Note: the PDK is modified. The flow below ran on ASAP7 with modified .lib files, in which the cells' delays, pin capacitances and power were randomly rescaled. The results are therefore not those of the original ASAP7. The other PDK files (.lef, .gds, wire RC) are unchanged.

`src/rtl/gpr_file_mp.sv`:
```
// Parametrised multi-port GPR file with hardware clear sequencer and pending-write scoreboard.
// Optional same-cycle write-to-read bypass is enabled by defining GPR_BYPASS_EN.
module gpr_file_mp #(
    parameter int unsigned DATA_W   = 32,
    parameter int unsigned ADDR_W   = 5,
    parameter int unsigned ZERO_REG = 1
) (
    input  logic              CLK,
    input  logic              RST_N,
    input  logic              Clr,
    output logic              Ready,
    input  logic              GPRWr,
    input  logic [ADDR_W-1:0] W_Reg,
    input  logic [DATA_W-1:0] W_data,
    input  logic [ADDR_W-1:0] R_Reg1,
    input  logic [ADDR_W-1:0] R_Reg2,
    output logic [DATA_W-1:0] R_data1,
    output logic [DATA_W-1:0] R_data2,
    input  logic              RsvWr,
    input  logic [ADDR_W-1:0] RsvReg,
    output logic              R_busy1,
    output logic              R_busy2
);

    localparam int unsigned DEPTH = 2 ** ADDR_W;

    typedef enum logic {
        CLEAR = 1'b0,
        RUN   = 1'b1
    } state_t;

    state_t              state_q, state_d;
    logic [ADDR_W-1:0]   cnt_q, cnt_d;
    logic [DEPTH-1:0]    busy_q, busy_d;
    logic                ready_q;
    logic [DATA_W-1:0]   regs [DEPTH];

    logic                arr_we;
    logic [ADDR_W-1:0]   arr_addr;
    logic [DATA_W-1:0]   arr_data;
    logic                wr_ok_c;

    function automatic logic is_zero(input logic [ADDR_W-1:0] a);
        return (ZERO_REG != 0) && (a == '0);
    endfunction

    assign wr_ok_c = (state_q == RUN) && GPRWr && !is_zero(W_Reg);
    assign Ready   = ready_q;

    // State, clear counter and scoreboard registers
    always_ff @(posedge CLK or negedge RST_N) begin
        if (!RST_N) begin
            state_q <= CLEAR;
            cnt_q   <= '0;
            busy_q  <= '0;
            ready_q <= 1'b0;
        end else begin
            state_q <= state_d;
            cnt_q   <= cnt_d;
            busy_q  <= busy_d;
            ready_q <= (state_d == RUN);
        end
    end

    // Next-state, array write port selection and scoreboard update
    always_comb begin
        state_d  = state_q;
        cnt_d    = cnt_q;
        busy_d   = busy_q;
        arr_we   = 1'b0;
        arr_addr = W_Reg;
        arr_data = W_data;
        case (state_q)
            CLEAR: begin
                arr_we   = 1'b1;
                arr_addr = cnt_q;
                arr_data = '0;
                cnt_d    = cnt_q + ADDR_W'(1);
                if (cnt_q == ADDR_W'(DEPTH - 1)) begin
                    state_d = RUN;
                end
            end
            RUN: begin
                arr_we = wr_ok_c;
                if (wr_ok_c) begin
                    busy_d[W_Reg] = 1'b0;
                end
                // Reservation applied after the write so it wins on a same-address collision
                if (RsvWr && !is_zero(RsvReg)) begin
                    busy_d[RsvReg] = 1'b1;
                end
                if (Clr) begin
                    state_d = CLEAR;
                    cnt_d   = '0;
                    busy_d  = '0;
                end
            end
            default: state_d = CLEAR;
        endcase
    end

    // Storage array; contents are defined by the clear sequencer, not by reset
    always_ff @(posedge CLK) begin
        if (arr_we) begin
            regs[arr_addr] <= arr_data;
        end
    end

    // Combinational read ports
    always_comb begin
        R_data1 = '0;
        R_data2 = '0;
        R_busy1 = 1'b0;
        R_busy2 = 1'b0;
        if (state_q == RUN) begin
            if (!is_zero(R_Reg1)) begin
                R_data1 = regs[R_Reg1];
                R_busy1 = busy_q[R_Reg1];
            end
            if (!is_zero(R_Reg2)) begin
                R_data2 = regs[R_Reg2];
                R_busy2 = busy_q[R_Reg2];
            end
`ifdef GPR_BYPASS_EN
            if (wr_ok_c && (R_Reg1 == W_Reg)) begin
                R_data1 = W_data;
                R_busy1 = 1'b0;
            end
            if (wr_ok_c && (R_Reg2 == W_Reg)) begin
                R_data2 = W_data;
                R_busy2 = 1'b0;
            end
`endif
        end
    end

endmodule
```
`config.mk`:
```
export PLATFORM = asap7
export DESIGN_NAME = gpr_file_mp
export DESIGN_NICKNAME = d
export VERILOG_FILES = /design/src/rtl/gpr_file_mp.sv
export SDC_FILE = /design/constraint.sdc
export NUM_CORES = 1
export LEC_CHECK = 0
export BC_NLDM_LIB_FILES = /design/modified/asap7sc7p5t_AO_RVT_FF_nldm_211120.lib /design/modified/asap7sc7p5t_INVBUF_RVT_FF_nldm_220122.lib /design/modified/asap7sc7p5t_OA_RVT_FF_nldm_211120.lib /design/modified/asap7sc7p5t_SIMPLE_RVT_FF_nldm_211120.lib /design/modified/asap7sc7p5t_SEQ_RVT_FF_nldm_220123.lib
export BUFFER_PORTS_ARGS = -buffer_cell BUFx2_ASAP7_75t_R
export CAP_MARGIN = 15
export CORE_MARGIN = 2.5
export CORE_UTILIZATION = 45
export CORNER = BC
export CTS_CLUSTER_DIAMETER = 50
export CTS_CLUSTER_SIZE = 16
export DETAILED_ROUTE_END_ITERATION = 12
export GPL_ROUTABILITY_DRIVEN = 0
export PLACE_DENSITY_LB_ADDON = 0.05
export SLEW_MARGIN = 20
export SYNTH_ARGS = -nofsm -noshare
export SYNTH_HDL_FRONTEND = slang
export SYNTH_SLANG_ARGS = --single-unit
export TNS_END_PERCENT = 5
```
`constraint.sdc`:
```
# times in ps, capacitances in fF
create_clock -name CLK -period 410 [get_ports CLK]
set_clock_uncertainty 10 [all_clocks]
set_input_delay 0 -clock CLK [delete_from_list [all_inputs] [get_ports CLK]]
set_output_delay 0 -clock CLK [all_outputs]
set_load 0.5 [all_outputs]
```
`asap7_excerpts/config.mk`:
```
# Some lines of asap7/config.mk
# The design's config.mk overrides what is set with ?=.
export DONT_USE_CELLS          = *x1p*_ASAP7* *xp*_ASAP7*
export DONT_USE_CELLS          += SDF* ICG*
export IO_PLACER_H             ?= M4
export IO_PLACER_V             ?= M5
export MIN_ROUTING_LAYER       ?= M2
export MIN_CLK_ROUTING_LAYER   ?= M4
export MAX_ROUTING_LAYER       ?= M7
```
`asap7_excerpts/tech.lef`:
```
# Some lines of asap7/lef/asap7_tech_1x_201209.lef
LAYER M2
  TYPE ROUTING ;
  DIRECTION HORIZONTAL ;
  WIDTH 0.018 ;
  PITCH 0.045 0.036 ;
END M2
LAYER M3
  TYPE ROUTING ;
  DIRECTION VERTICAL ;
  PITCH 0.036 ;
  WIDTH 0.018 ;
END M3
LAYER M4
  TYPE ROUTING ;
  DIRECTION HORIZONTAL ;
  PITCH 0.048 ;
  WIDTH 0.024 ;
END M4
LAYER M5
  TYPE ROUTING ;
  DIRECTION VERTICAL ;
  PITCH 0.048 ;
  WIDTH 0.024 ;
END M5
LAYER M6
  TYPE ROUTING ;
  DIRECTION HORIZONTAL ;
  PITCH 0.064 ;
  WIDTH 0.032 ;
END M6
LAYER M7
  TYPE ROUTING ;
  DIRECTION VERTICAL ;
  PITCH 0.064 ;
  WIDTH 0.032 ;
  TYPE ROUTING ;
  DIRECTION VERTICAL ;
END M7
# Some lines of asap7/lef/asap7sc7p5t_28_R_1x_220121a.lef
SITE asap7sc7p5t
  CLASS CORE ;
  SIZE 0.054 BY 0.270 ;
END asap7sc7p5t
```
`asap7_excerpts/setRC.tcl`:
```
# Some lines of asap7/setRC.tcl
# kohm/um and fF/um, for estimates until the routed wires are extracted.
set_layer_rc -layer M2 -resistance 4.62311E-02 -capacitance 1.84542E-01
set_layer_rc -layer M3 -resistance 3.63251E-02 -capacitance 1.53955E-01
set_layer_rc -layer M4 -resistance 2.03083E-02 -capacitance 1.89434E-01
set_layer_rc -layer M5 -resistance 1.93005E-02 -capacitance 1.71593E-01
set_layer_rc -layer M6 -resistance 1.18619E-02 -capacitance 1.76146E-01
set_layer_rc -layer M7 -resistance 1.25311E-02 -capacitance 1.47030E-01
set_wire_rc -signal -resistance 3.23151E-02 -capacitance 1.73323E-01
set_wire_rc -clock -resistance 5.13971E-02 -capacitance 1.44549E-01
```
`asap7_excerpts/modified/cells.lib`:
```
/* Modified .lib (not the original ASAP7 values) */
/* An excerpt, not the whole library; the values are the modified ones that the flow read. It holds,
   for a selection of cell families, the type with the most instances after synthesis of the first
   run. Some cells of the worst setup path after layout of the first run are included. Some of that
   path's arcs have their delay table, with only the index points near the path's slews and loads.
   The other tables are samples, cut to their first index points. Units and nominal conditions, the
   same in each file, are given once. Other cells, attributes and tables are omitted. */
/* /design/modified/asap7sc7p5t_AO_RVT_FF_nldm_211120.lib (modified) */
library (asap7sc7p5t_AO_RVT_FF_nldm_211120) {
  delay_model : table_lookup;
  capacitive_load_unit (1,ff);
  leakage_power_unit : "1pW";
  time_unit : "1ps";
  voltage_unit : "1V";
  nom_voltage : 0.77;
  lu_table_template (delay_template_7x7_x1) {
    variable_1 : input_net_transition;
    variable_2 : total_output_net_capacitance;
  }
  cell (AO21x1_ASAP7_75t_R) {
    area : 0.08748;
    leakage_power () {
      value : 57.4106;
    }
    pin (Y) {
      direction : output;
      function : "(A1 * A2) + (B)";
      timing () {
        related_pin : "A1";
        timing_sense : positive_unate;
        timing_type : combinational;
        cell_rise (delay_template_7x7_x1) {
          index_1 ("5, 10, 20");
          index_2 ("0.72, 1.44");
          values ( \
            "7.62941, 9.03687", \
            "8.17265, 9.58241", \
            "9.07209, 10.5076" \
          );
        }
      }
    }
    pin (A1) {
      direction : input;
      capacitance : 0.434006;
      rise_capacitance : 0.434006;
      fall_capacitance : 0.428118;
    }
    pin (A2) {
      direction : input;
      capacitance : 0.443921;
      rise_capacitance : 0.443921;
      fall_capacitance : 0.443801;
    }
    pin (B) {
      direction : input;
      capacitance : 0.444124;
      rise_capacitance : 0.438773;
      fall_capacitance : 0.444124;
    }
  }
}
/* /design/modified/asap7sc7p5t_INVBUF_RVT_FF_nldm_220122.lib (modified) */
library (asap7sc7p5t_INVBUF_RVT_FF_nldm_211120) {
  lu_table_template (delay_template_7x7_x1) {
    variable_1 : input_net_transition;
    variable_2 : total_output_net_capacitance;
  }
  cell (BUFx2_ASAP7_75t_R) {
    area : 0.0729;
    leakage_power () {
      value : 81.7599;
    }
    pin (Y) {
      direction : output;
      function : "A";
    }
    pin (A) {
      direction : input;
      capacitance : 0.467404;
      rise_capacitance : 0.467404;
      fall_capacitance : 0.467132;
    }
  }
  cell (BUFx3_ASAP7_75t_R) {
    area : 0.08748;
    pin (Y) {
      direction : output;
      function : "A";
      timing () {
        related_pin : "A";
        timing_sense : positive_unate;
        timing_type : combinational;
        cell_rise (delay_template_7x7_x1) {
          index_1 ("20, 40, 80, 160");
          index_2 ("46.08, 92.16");
          values ( \
            "65.3673, 112.581", \
            "69.6868, 116.89", \
            "75.365, 122.733", \
            "82.5471, 129.784" \
          );
        }
      }
    }
    pin (A) {
      direction : input;
      capacitance : 0.561746;
      rise_capacitance : 0.561626;
      fall_capacitance : 0.561746;
    }
  }
  cell (INVx1_ASAP7_75t_R) {
    area : 0.04374;
    leakage_power () {
      value : 34.247;
    }
    pin (Y) {
      direction : output;
      function : "!A";
    }
    pin (A) {
      direction : input;
      capacitance : 0.546973;
      rise_capacitance : 0.546942;
      fall_capacitance : 0.546973;
    }
  }
  cell (INVx3_ASAP7_75t_R) {
    area : 0.0729;
    pin (Y) {
      direction : output;
      function : "!A";
      timing () {
        related_pin : "A";
        timing_sense : negative_unate;
        timing_type : combinational;
        cell_rise (delay_template_7x7_x1) {
          index_1 ("40, 80");
          index_2 ("23.04, 46.08, 92.16");
          values ( \
            "28.9876, 45.3497, 78.0311", \
            "38.6969, 56.8607, 89.7917" \
          );
        }
      }
    }
    pin (A) {
      direction : input;
      capacitance : 1.56756;
      rise_capacitance : 1.56694;
      fall_capacitance : 1.56756;
    }
  }
}
/* /design/modified/asap7sc7p5t_OA_RVT_FF_nldm_211120.lib (modified) */
library (asap7sc7p5t_OA_RVT_FF_nldm_211120) {
  lu_table_template (delay_template_7x7_x1) {
    variable_1 : input_net_transition;
    variable_2 : total_output_net_capacitance;
  }
  power_lut_template (power_template_7x7_x1) {
    variable_1 : input_transition_time;
    variable_2 : total_output_net_capacitance;
  }
  cell (OA211x2_ASAP7_75t_R) {
    area : 0.11664;
    leakage_power () {
      value : 125.252;
    }
    pin (Y) {
      direction : output;
      function : "(A1 * B * C) + (A2 * B * C)";
      timing () {
        related_pin : "A1";
        timing_sense : positive_unate;
        timing_type : combinational;
        cell_rise (delay_template_7x7_x1) {
          index_1 ("5, 10");
          index_2 ("1.44, 2.88, 5.76");
          values ( \
            "13.7449, 15.7929, 19.1754", \
            "14.7529, 16.7329, 20.1317" \
          );
        }
      }
      internal_power () {
        related_pin : "C";
        when : "(!A1 * A2 * B)";
        rise_power (power_template_7x7_x1) {
          index_1 ("5, 10");
          index_2 ("1.44, 2.88, 5.76");
          values ( \
            "0.261221, 0.26805, 0.27856", \
            "0.258798, 0.265396, 0.275997" \
          );
        }
      }
    }
    pin (A1) {
      direction : input;
      capacitance : 0.470814;
      rise_capacitance : 0.466876;
      fall_capacitance : 0.470814;
    }
    pin (A2) {
      direction : input;
      capacitance : 0.496265;
      rise_capacitance : 0.495958;
      fall_capacitance : 0.496265;
    }
    pin (B) {
      direction : input;
      capacitance : 0.380205;
      rise_capacitance : 0.380205;
      fall_capacitance : 0.374353;
    }
    pin (C) {
      direction : input;
      capacitance : 0.389117;
      rise_capacitance : 0.389117;
      fall_capacitance : 0.382054;
    }
  }
}
/* /design/modified/asap7sc7p5t_SIMPLE_RVT_FF_nldm_211120.lib (modified) */
library (asap7sc7p5t_SIMPLE_RVT_FF_nldm_250407) {
  lu_table_template (delay_template_7x7) {
    variable_1 : input_net_transition;
    variable_2 : total_output_net_capacitance;
  }
  power_lut_template (power_template_7x7) {
    variable_1 : input_transition_time;
    variable_2 : total_output_net_capacitance;
  }
  cell (AND2x2_ASAP7_75t_R) {
    area : 0.08748;
    cell_leakage_power : 63.9726;
    leakage_power () {
      value : 63.9726;
    }
    pin (Y) {
      direction : output;
      function : "(A * B)";
      timing () {
        related_pin : "A";
        timing_sense : positive_unate;
        timing_type : combinational;
        cell_rise (delay_template_7x7) {
          index_1 ("160, 320");
          index_2 ("5.76, 11.52, 23.04");
          values ( \
            "37.0578, 45.7791, 62.2953", \
            "41.5607, 50.502, 67.2436" \
          );
        }
      }
    }
    pin (A) {
      direction : input;
      capacitance : 0.469387;
      rise_capacitance : 0.469387;
      fall_capacitance : 0.460016;
    }
    pin (B) {
      direction : input;
      capacitance : 0.478919;
      rise_capacitance : 0.478195;
      fall_capacitance : 0.478919;
    }
  }
  cell (NAND2x1_ASAP7_75t_R) {
    area : 0.08748;
    cell_leakage_power : 57.688;
    leakage_power () {
      value : 57.688;
    }
    pin (Y) {
      direction : output;
      function : "(!A) + (!B)";
      timing () {
        related_pin : "A";
        timing_sense : negative_unate;
        timing_type : combinational;
        cell_rise (delay_template_7x7) {
          index_1 ("5, 10, 20");
          index_2 ("0.72, 1.44");
          values ( \
            "8.76308, 11.0256", \
            "10.6152, 12.8913", \
            "13.8926, 16.6007" \
          );
        }
      }
      internal_power () {
        related_pin : "B";
        rise_power (power_template_7x7) {
          index_1 ("5, 10");
          index_2 ("0.72, 1.44");
          values ( \
            "0.362589, 0.396427", \
            "0.330702, 0.36006" \
          );
        }
      }
    }
    pin (A) {
      direction : input;
      capacitance : 1.00345;
      rise_capacitance : 1.00345;
      fall_capacitance : 0.972138;
    }
    pin (B) {
      direction : input;
      capacitance : 1.00491;
      rise_capacitance : 1.00341;
      fall_capacitance : 1.00491;
    }
  }
  cell (NOR2x1_ASAP7_75t_R) {
    area : 0.08748;
    cell_leakage_power : 48.1665;
    leakage_power () {
      value : 48.1665;
    }
    pin (Y) {
      direction : output;
      function : "(!A * !B)";
      timing () {
        related_pin : "A";
        timing_sense : negative_unate;
        timing_type : combinational;
        cell_rise (delay_template_7x7) {
          index_1 ("5, 10");
          index_2 ("0.72, 1.44, 2.88");
          values ( \
            "5.83477, 7.45926, 10.6366", \
            "6.88282, 8.55916, 11.7524" \
          );
        }
      }
    }
    pin (A) {
      direction : input;
      capacitance : 0.81708;
      rise_capacitance : 0.789563;
      fall_capacitance : 0.81708;
    }
    pin (B) {
      direction : input;
      capacitance : 0.828143;
      rise_capacitance : 0.828143;
      fall_capacitance : 0.826673;
    }
  }
  cell (OR2x2_ASAP7_75t_R) {
    area : 0.08748;
    pin (Y) {
      direction : output;
      function : "(A) + (B)";
      timing () {
        related_pin : "B";
        timing_sense : positive_unate;
        timing_type : combinational;
        cell_rise (delay_template_7x7) {
          index_1 ("10, 20, 40");
          index_2 ("1.44, 2.88");
          values ( \
            "13.3883, 15.4759", \
            "15.8592, 17.9444", \
            "19.298, 21.4395" \
          );
        }
      }
    }
    pin (A) {
      direction : input;
      capacitance : 0.442072;
      rise_capacitance : 0.432363;
      fall_capacitance : 0.442072;
    }
    pin (B) {
      direction : input;
      capacitance : 0.440472;
      rise_capacitance : 0.440472;
      fall_capacitance : 0.440033;
    }
  }
  cell (OR3x1_ASAP7_75t_R) {
    area : 0.08748;
    cell_leakage_power : 91.7364;
    leakage_power () {
      value : 91.7364;
    }
    pin (Y) {
      direction : output;
      function : "(A) + (B) + (C)";
    }
    pin (A) {
      direction : input;
      capacitance : 0.503345;
      rise_capacitance : 0.503345;
      fall_capacitance : 0.5024;
    }
    pin (B) {
      direction : input;
      capacitance : 0.472154;
      rise_capacitance : 0.463124;
      fall_capacitance : 0.472154;
    }
    pin (C) {
      direction : input;
      capacitance : 0.497626;
      rise_capacitance : 0.487536;
      fall_capacitance : 0.497626;
    }
  }
  cell (TIEHIx1_ASAP7_75t_R) {
    area : 0.04374;
    cell_leakage_power : 0.683228;
    leakage_power () {
      value : 0.683228;
    }
    pin (H) {
      direction : output;
      function : "1";
    }
  }
  cell (XNOR2x2_ASAP7_75t_R) {
    area : 0.16038;
    cell_leakage_power : 123.492;
    leakage_power () {
      value : 123.492;
    }
    pin (Y) {
      direction : output;
      function : "(A * B) + (!A * !B)";
      timing () {
        related_pin : "A";
        timing_sense : non_unate;
        timing_type : combinational;
        cell_rise (delay_template_7x7) {
          index_1 ("5, 10, 20");
          index_2 ("1.44, 2.88");
          values ( \
            "13.8927, 15.4118", \
            "14.6668, 16.1895", \
            "16.0216, 17.5425" \
          );
        }
      }
    }
    pin (A) {
      direction : input;
      capacitance : 0.779213;
      rise_capacitance : 0.774598;
      fall_capacitance : 0.779213;
    }
    pin (B) {
      direction : input;
      capacitance : 0.730325;
      rise_capacitance : 0.730325;
      fall_capacitance : 0.661116;
    }
  }
}
/* /design/modified/asap7sc7p5t_SEQ_RVT_FF_nldm_220123.lib (modified) */
library (asap7sc7p5t_SEQ_RVT_FF_nldm_220123) {
  lu_table_template (delay_template_7x7) {
    variable_1 : input_net_transition;
    variable_2 : total_output_net_capacitance;
  }
  power_lut_template (passive_power_template_7x1) {
    variable_1 : input_transition_time;
  }
  cell (DFFASRHQNx1_ASAP7_75t_R) {
    area : 0.37908;
    pin (QN) {
      direction : output;
      function : "IQN";
      timing () {
        related_pin : "CLK";
        timing_sense : non_unate;
        timing_type : rising_edge;
        cell_fall (delay_template_7x7) {
          index_1 ("5, 10, 20");
          index_2 ("5.76, 11.52, 23.04");
          values ( \
            "36.0895, 46.0324, 63.7814", \
            "37.0719, 47.0145, 64.7482", \
            "38.8672, 48.808, 66.5382" \
          );
        }
      }
    }
    pin (CLK) {
      direction : input;
      capacitance : 0.452837;
      rise_capacitance : 0.452837;
      fall_capacitance : 0.452662;
    }
    pin (D) {
      direction : input;
      capacitance : 0.561086;
      rise_capacitance : 0.561086;
      fall_capacitance : 0.55846;
    }
    pin (RESETN) {
      direction : input;
      capacitance : 0.722618;
      rise_capacitance : 0.722618;
      fall_capacitance : 0.720273;
    }
    pin (SETN) {
      direction : input;
      capacitance : 1.04801;
      rise_capacitance : 1.0459;
      fall_capacitance : 1.04801;
    }
    ff (IQN,IQNN) {
      clear : "!SETN";
      clocked_on : "CLK";
      next_state : "!D";
      preset : "!RESETN";
    }
  }
  cell (DFFHQNx1_ASAP7_75t_R) {
    area : 0.2916;
    leakage_power () {
      value : 162.754;
    }
    pin (QN) {
      direction : output;
      function : "IQN";
    }
    pin (CLK) {
      direction : input;
      capacitance : 0.469809;
      rise_capacitance : 0.465704;
      fall_capacitance : 0.469809;
      internal_power () {
        when : "(!D * !QN)";
        fall_power (passive_power_template_7x1) {
          index_1 ("5, 10, 20");
          values ( \
            "0.992716, 0.984703, 0.977571" \
          );
        }
      }
    }
    pin (D) {
      direction : input;
      capacitance : 0.559215;
      rise_capacitance : 0.559215;
      fall_capacitance : 0.55733;
    }
    ff (IQN,IQNN) {
      clocked_on : "CLK";
      next_state : "!D";
    }
  }
}
```
Results with the modified .lib:
### Word level (Yosys, flattened, before mapping)

Memories as Yosys holds them, arrays and structs flattened.
Index checks and enable logic that the tools add are counted.

* bits in latches: 0
* ROM bits: 0
* bits of input ports: 57
* memories kept: 1
* register bits: 38
* bits in writable memories: 1024
* output and inout bits: 67

* reductions and logical operators: 11
* $add $sub $neg: 1
* mux-type cells: 30
* $mul: 0
* bitwise logic cells: 4
* order comparisons: 6
* shifts and indexed selects: 0
* equal/unequal tests: 2
* div/mod/pow operators: 0

Memories
* regs: depth 32, bits a word 32, rd ports 2, clocked after Yosys merged registers in 0, wr ports 1, line 36 `logic [DATA_W-1:0] regs [DEPTH];`

Operators by type and width (number)
* 32-bit 2-to-1 mux: 9
* 32-bit bitwise AND: 1
* 32-bit inverter: 1
* 32-bit OR: 1
* 5-bit by 6-bit < comparator with 1-bit output (second input constant): 4
* 5-bit logical NOT: 4
* 1-bit 2-to-1 mux: 12
* 1-bit binary-select mux with 5-bit select: 2
* 1-bit demux with 5-bit select: 2
* 5-bit by 1-bit >= comparator with 1-bit output (second input constant): 2
* 5-bit 2-to-1 mux: 2
* 5-bit case mux with 2 select lines: 1
* 5-bit by 1-bit adder with 5-bit output (second input constant): 1
* 5-bit == test (second input constant): 1
* 1-bit logical AND: 5
* 1-bit case mux with 2 select lines: 2
* 1-bit logical NOT: 2
* 2-bit != test (second input constant): 1
* 1-bit inverter: 1

### Logic depth before layout (Yosys ltp)

Gate-level depths: netlist of the first run.

* word-level depth: 11
* mapped depth: 11
* mapped depth without buffers: 6

### Worst setup path before layout of the first run

No wires, ideal clock.

* kind: register to register
* start: register, netlist name Ready
* end: memory regs[20][19]
* path buffers: 4
* path slack: 208.4 ps
* data required time: 390.5 ps
* stages on the path, launching flop included: 11
* data arrival time: 182.1 ps
* setup time: 9.5 ps
* path through: DFFASRHQNx1 BUFx3 NOR3x1 AOI21x1 AO21x1 BUFx3 OR2x2 BUFx4f BUFx3 NAND2x1 OA21x2

RTL lines (line)
* to (decl): 36

### The excerpt's cells in the synthesized netlist of the first run

Cells by type
* NAND2x1: number 1352, area of all instances 118.273 sq um
* DFFHQNx1: number 1024, area of all instances 298.598 sq um
* OA211x2: number 987, area of all instances 115.124 sq um
* AO21x1: number 734, area of all instances 64.210 sq um
* INVx1: number 639, area of all instances 27.950 sq um
* NOR2x1: number 585, area of all instances 51.176 sq um
* BUFx2: number 544, area of all instances 39.658 sq um
* BUFx3: number 143, area of all instances 12.510 sq um
* OR3x1: number 142, area of all instances 12.422 sq um
* AND2x2: number 124, area of all instances 10.848 sq um
* DFFASRHQNx1: number 38, area of all instances 14.405 sq um
* OR2x2: number 16, area of all instances 1.400 sq um
* XNOR2x2: number 2, area of all instances 0.321 sq um
* INVx3: number 1, area of all instances 0.073 sq um
* TIEHIx1: number 1, area of all instances 0.044 sq um
* other types (25): number 1247, area of all instances 137.562 sq um
* total: number 7579, area of all instances 904.572 sq um

### Worst setup path after layout of the first run, arc by arc

Extracted parasitics: loads include the wires, and delays are computed at the effective capacitance, not at the whole load.

* kind: register to output
* clock arrival at the launching flip-flop: 84.2 ps

Arc by arc
* DFFASRHQNx1: pins CLK -> QN, edges rise -> fall, wire delay to the input 0.0 ps, input transition 12.3 ps, fanout 22, output load 16.37 fF, cell delay 53.5 ps
* INVx3: pins A -> Y, edges fall -> rise, wire delay to the input 2.3 ps, input transition 62.2 ps, fanout 25, output load 25.05 fF, cell delay 27.8 ps
* BUFx3: pins A -> Y, edges rise -> rise, wire delay to the input 9.8 ps, input transition 61.7 ps, fanout 62, output load 59.66 fF, cell delay 58.5 ps
* AND2x2: pins A -> Y, edges rise -> rise, wire delay to the input 18.3 ps, input transition 169.2 ps, fanout 13, output load 20.64 fF, cell delay 56.3 ps
* AND3x1: pins A -> Y, edges rise -> rise, wire delay to the input 6.0 ps, input transition 78.3 ps, fanout 1, output load 2.04 fF, cell delay 34.5 ps
* OR2x2: pins B -> Y, edges rise -> rise, wire delay to the input 0.5 ps, input transition 19.4 ps, fanout 1, output load 0.84 fF, cell delay 14.8 ps
* BUFx2: pins A -> Y, edges rise -> rise, wire delay to the input 0.1 ps, input transition 5.6 ps, fanout 1, output load 0.83 fF, cell delay 13.9 ps

* data arrival time: 380.8 ps
* data required time: 400.0 ps
* path slack: 19.2 ps

Results with the modified .lib:
==> impl_metrics.ini, run 1 <==
[timing]
hold_slack_ps = 11.72
finalSetupTns_ps = 0
worst_pin_slew_ps = 277.6
period_needed_ps = 390.8
rsz0062_at_grt = false
max_freq_mhz = 2559
setup_viol = 0
slew_headroom_pct = 13.24
finalHoldViolCount = 0
slew_violations = 0
min_period_over_period_pct = 95.31

[synthesis]
synth_cell_type_count = 40
synthAdderAreaFrac_pct = 0
syn_area_sq_um = 904.6
synth_warnings = 1
synth_comb_area_leader = compound AO/OA/AOI/OAI gates
ys_ff_latch = 1062
synth-main-ff-cell = DFFHQNx1
syn_area_per_cell_sq_um = 0.1194
netlist_top_cells_area = DFFHQNx1 33%, NAND2x1 13%, OA211x2 13%
async_flop_share_pct = 3.578
ys_seq_area_share_pct = 34.60
synth_top_area_share_pct = 33.01
synth_compound_area_share_pct = 29.11
synthSimpleGateAreaFrac_pct = 25.42
synth_area_leader_cell = DFFHQNx1
synthCells = 7579
synth_xor_area_share_pct = 0.03546

[clocking]
htree_num_levels = 3
clk-insertion-delay-late_ps = 85
cts_made_buffers = 76
cts_tree = built
path_clk_slew_ps = 14
clock-sinks = 1062
cts_buffer_depth = 3
cts_root_buf = BUFx16f

[final_layout]
drive_above_1_share_pct = 33.58
final_util_pct = 46.91
fillers = 10450
antenna_cells = 0
final_nets = 7573
syn_to_final_growth_pct = 3.428

[drt]
viasPerCell = 9.355
vias = 74241
drc = 0
ant_nets = 0
drt_first_pass_iters = 5
drt-initial-drc-count = 2021
drt_wl_total_um = 32190
wl_per_cell_um = 4.057

[critical_path]
cp_max_fo = 62
arrival_ps = 381
crit_required_ps = 400
critPathMaxStageDelay_ps = 59
cp_top_family = simple AND/OR/NAND/NOR gates
cp-end-kind = output pin
path_cells = INVx3 -> BUFx3 -> AND2x2 -> AND3x1 -> OR2x2 -> BUFx2
crit_type = reg -> out
path_buf_inv = 3
cp-start-kind = flip-flop
cp_slowest_cell = BUFx3

[run]
drv_cap = 0

[power]
fin_total_pwr_w = 0.02531
total_leakage_power_nw = 608.1
p_int_w = 0.01869
comb_power_share_pct = 37.1
sw_frac_of_total_pct = 26.15
pwr-share-clk_pct = 17.1
p_per_area_nw_per_um2 = 27050
ir_drop_v = 0.008603
p_sw_w = 0.006620
p_seq_share_pct = 45.8

[floorplan]
coreArea_sq_um = 1994
die_x_um = 49.83
die-area_sq_um = 2483
rows = 165
ios = 124
dieHeight_um = 49.83
start_util_pct = 45.36

[global_route]
grt_first_pass_wirelength_um = 43210
grt_use_m4_pct = 4.434
grt-ovfl-total = 0
top_usage_layer = M2
grt_pass1_vias = 60215
grt_max_degree = 92
gr-usage-all-layers_pct = 14.80
m2_usage_pct = 35.28
use_m3_pct = 29.58

[place]
io_buffers = 123
dp_hpwl_um = 19210

[hold_path]
min_path_type = reg -> reg

[outcome]
status = finished, final reports clean
stage by stage:
stage                     setup WS [ps]  std cells  area (sq um)
after CTS                         9.328       7936         935.6
after detailed placement          74.10       7541         878.5
final                             19.24       7936         935.6
after floorplan                   208.4       7616         906.2
after global placement            78.30       7541         878.5
after global routing              6.479       7936         935.6
logic make-up (layout without fill, tap and decap cells):
| group | Yosys count | count (layout) |
|---|---|---|
| DFF | 1062 | 1062 |
| other | 1 | 38 |
| and+or+nand+nor | 2571 | 2571 |
| buffers and inverters | 1441 | 1348 |
| xor gates and xnor gates | 2 | 2 |
| AOI/OAI and AO/OA | 2502 | 2502 |
worst paths after layout:
path | startpoint | endpoint | slack [ps] | cells after the start
max reg2reg | Ready | regs[18][21] | 28 | 6
min reg2reg | busy_q[0] | busy_q[0] | 12 | 1
min | busy_q[0] | busy_q[0] | 12 | 1
min in group asynchronous | RST_N | cnt_q[3] | 27 | 10
max | Ready | R_data2[18] | 19 | 6
max in group asynchronous | RST_N | busy_q[23] | 273 | 11
flip-flops by register name (all words and copies together), names as in the netlist:
name    count
busy_q     32
cnt_q       5
regs     1024
Ready       1
worst reg2reg max path, stage by stage, from the launching register on:
cell and delay (ps):
DFFASRHQNx1 55, INVx3 27, BUFx3 64, AND2x2 121
BUFx2 48, AND4x1 43, AO21x1 10
Yosys cell counts (2+ instances only):
master       count
DFFHQNx1      1024
AOI21x1         14
OR4x1          125
OR2x2           16
NAND2x1       1352
INVx1          639
AO221x1          2
OA33x2          29
XNOR2x2          2
BUFx3          143
AND4x1         123
OA21x2         510
AO32x1          54
AND2x4           3
BUFx12f         21
AOI211x1         4
OR5x1           31
OA211x2        987
DFFASRHQNx1     38
AND3x1          62
AO33x2           2
AND3x2           4
AND2x2         124
BUFx4f          41
AO21x2         112
BUFx2          544
NOR2x1         585
AO21x1         734
BUFx6f          51
OR3x1          142
AOI22x1         22
OAI21x1         30
NOR3x1           2
cell type report:
cell class,instances,area (sq um),share of cell area (%)
Clock inverter,2,0.6415,0.06857
Timing Repair Buffer,622,52.24,5.584
Multi-Input combinational cell,5075,494.1,52.81
Tie cell,38,1.662,0.1777
Tap cell,413,12.04,1.287
Clock buffer,83,33.80,3.612
Sequential cell,1062,313.0,33.46
Inverter,641,28.14,3.008
power by group through the flow:
stage | logic, W | registers (W) | clock network (W)
finish | 0.00939 | 0.0116 | 0.00434
global route | 0.00967 | 0.0117 | 0.00446
CTS | 0.00926 | 0.0116 | 0.00434
detailed placement | 0.00907 | 0.0117 | 0
global placement | 0.00903 | 0.0118 | 0
floorplan | 0.00829 | 0.0116 | 0
per-layer routing:
| layer | vias to the layer above | wire (um) |
|---|---|---|
| M1 | 25658 | - |
| M2 | 42398 | 12330 |
| M3 | 5645 | 15170 |
| M4 | 528 | 3841 |
| M5 | 10 | 840 |
| M6 | 2 | 8 |
| M7 | - | 1 |
timing repair:
action / 4_1_cts / 5_1_grt
setup buffers: 0 / 0
endpoints found under the hold margin: 1077 / 0
endpoints found under the setup margin: 9 / 0
hold buffers: 310 / 0
gates resized for setup: 1 / 0
cells in the final DEF (no fill, tap or decap), types with 123 or more instances in the layout:
cell type,count
AND2x2,123
BUFx2,433
AO21x1,734
OA211x2,987
BUFx3,125
OR3x1,132
OA21x2,510
OR4x1,125
NAND2x1,1352
AND4x1,123
INVx1,635
NOR2x1,582
DFFHQNx1,1024
No activity file was read; power rests on OpenSTA's default activity.
==> run 2, diff against run 1 <==
- BUFFER_PORTS_ARGS: -buffer_cell BUFx2_ASAP7_75t_R -> -buffer_cell BUFx4_ASAP7_75t_R
Results with the modified .lib:
==> run 2 against run 1 <==
- register-to-register slack improved by 40 ps
- sequential share of layout area decreased by 0.15 points
- wire length shrank 1.6%
- hold slack gained 0.64 ps
- fmax down 1.4%
- final area up 0.44%
- non-clock buffer count fell by 3
- first-iteration DRC count is essentially flat
- combinational power about the same
- final cell count about the same
- critical path type unchanged
- critical endpoint is now R_busy1
- largest power group unchanged
==> impl_metrics.ini, run 2 (same netlist as run 1, synthesis figures left out) <==
[place]
place_inst = 7553
dp_hpwl_um = 18840
dpl_worst_slack_ps = 82.29
io_buffers = 123

[power]
p_per_area_nw_per_um2 = 26890
p_sw_w = 0.006551
ir_drop_v = 0.007134
p_seq_share_pct = 45.8
pwr-share-clk_pct = 17.1
total_leakage_power_nw = 613.1
sw_frac_of_total_pct = 25.93
comb_power_share_pct = 37.1
p_int_w = 0.01872

[drt]
ant_nets = 0
drt_wl_total_um = 31680
wl_per_cell_um = 3.994
drc = 0
drt_first_pass_iters = 5
m3WireLength_um = 15140
wl_m4_um = 3710
wl_m2_um = 12140
vias = 73521
viasPerCell = 9.268
drt-initial-drc-count = 2020

[critical_path]
cp-end-kind = output pin
cp_slowest_cell = AND3x1
cp_top_family = buffers and inverters
path_cells = INVx3 -> BUFx3 -> AND3x1 -> BUFx3 -> AO21x1 -> OA21x2 -> BUFx4
cp-start-kind = flip-flop
critPathMostFrequentCell = BUFx3
cp_max_fo = 22
arrival_ps = 386
crit_type = reg -> out
path_buf_inv = 4
crit_required_ps = 400
critPathMaxStageDelay_ps = 64

[final_layout]
final_common_cell = NAND2x1
final_nets = 7570
drive_above_1_share_pct = 33.55
layout_common_cells = 1,352 x NAND2x1, 1,024 x DFFHQNx1, 987 x OA211x2
layout.cells.non_filler = 7933
syn_to_final_growth_pct = 3.881
top_register = regs
antenna_cells = 0
top_regs = regs (1024), busy_q (32), cnt_q (5)
largest_reg_flops = 1024

[clocking]
cts_tree = built
cts_buffer_depth = 3
cts_resized = 0
cts_root_buf = BUFx16f
clock-sinks = 1062
clk-insertion-delay-late_ps = 85
path_clk_slew_ps = 13
cts_made_buffers = 76
htree_num_levels = 3

[global_route]
gr-usage-all-layers_pct = 14.58
grt_first_pass_wirelength_um = 42660
grt-ovfl-total = 0
grt_pass1_vias = 59470
grt_max_degree = 73

[floorplan]
start_util_pct = 45.36
rows = 165
coreArea_sq_um = 1994
die_x_um = 49.83
ios = 124
die-area_sq_um = 2483
dieHeight_um = 49.83

[timing]
max_freq_mhz = 2523
setup_slack_ps = 13.71
rsz0062_at_grt = false
slew_violations = 0
hold_slack_ps = 12.36
slew_headroom_pct = 25.98
finalHoldViolCount = 0
finalSetupTns_ps = 0
setup_viol = 0
worst_pin_slew_ps = 236.9
period_needed_ps = 396.3
min_period_over_period_pct = 96.66

[run]
drv_cap = 0

[hold_path]
min_path_type = reg -> reg

[outcome]
status = finished, final reports clean
[run 2: path summary, 6_finish.rpt]
check                           slack [ps]            to  depth (start not counted)      start
max in group asynchronous              305     busy_q[2]                          8      RST_N
worst max-delay path                    14       R_busy1                          7      Ready
worst max register to register          68  regs[24][25]                          7      Ready
min in group asynchronous               24    busy_q[15]                          7      RST_N
worst min register to register          12     busy_q[0]                          1  busy_q[0]
worst min-delay path                    12     busy_q[0]                          1  busy_q[0]
[run 2: final cells by class]
| type | count | area (sq um) |
|---|---|---|
| Clock inverter | 2 | 0.6415 |
| Fill cell | 10373 | 1055 |
| Inverter | 641 | 28.14 |
| Timing Repair Buffer | 619 | 56.40 |
| Tap cell | 413 | 12.04 |
| Tie cell | 38 | 1.662 |
| Clock buffer | 83 | 33.80 |
| Sequential cell | 1062 | 313.0 |
| Multi-Input combinational cell | 5075 | 494.0 |
[run 2: per-layer routing]
layer,vias to the layer above,share of wire [%],track usage (%)
M7,-,0.0032,0
M6,2,0.013,0
M5,6,2.1,2.114
M4,435,12,4.513
M3,5421,48,29.69
M2,42005,38,34.29
M1,25652,-,-
[run 2: power groups by stage]
| stage | logic [W] | registers (W) | clock network (W) |
|---|---|---|---|
| CTS | 0.00926 | 0.0116 | 0.00434 |
| global placement | 0.00904 | 0.0118 | 0 |
| finish | 0.00937 | 0.0116 | 0.00433 |
| detailed placement | 0.00908 | 0.0117 | 0 |
| global route | 0.00967 | 0.0117 | 0.00446 |
| floorplan | 0.00829 | 0.0116 | 0 |
[run 2: repair_timing]
action	in CTS	in global routing
setup buffers	0	0
hold endpoints to repair	1093	0
hold buffers	295	0
[run 2: stage by stage]
| step | cell area [sq um] | util (%) | power, W |
|---|---|---|---|
| floorplan | 906.2 | - | 0.01985 |
| global placement | 883.4 | 44.30 | 0.02080 |
| detailed placement | 883.7 | 44.31 | 0.02082 |
| CTS | 939.7 | 47.12 | 0.02516 |
| global route | 939.7 | 47.12 | 0.02580 |
| finish | 939.7 | 47.12 | 0.02527 |
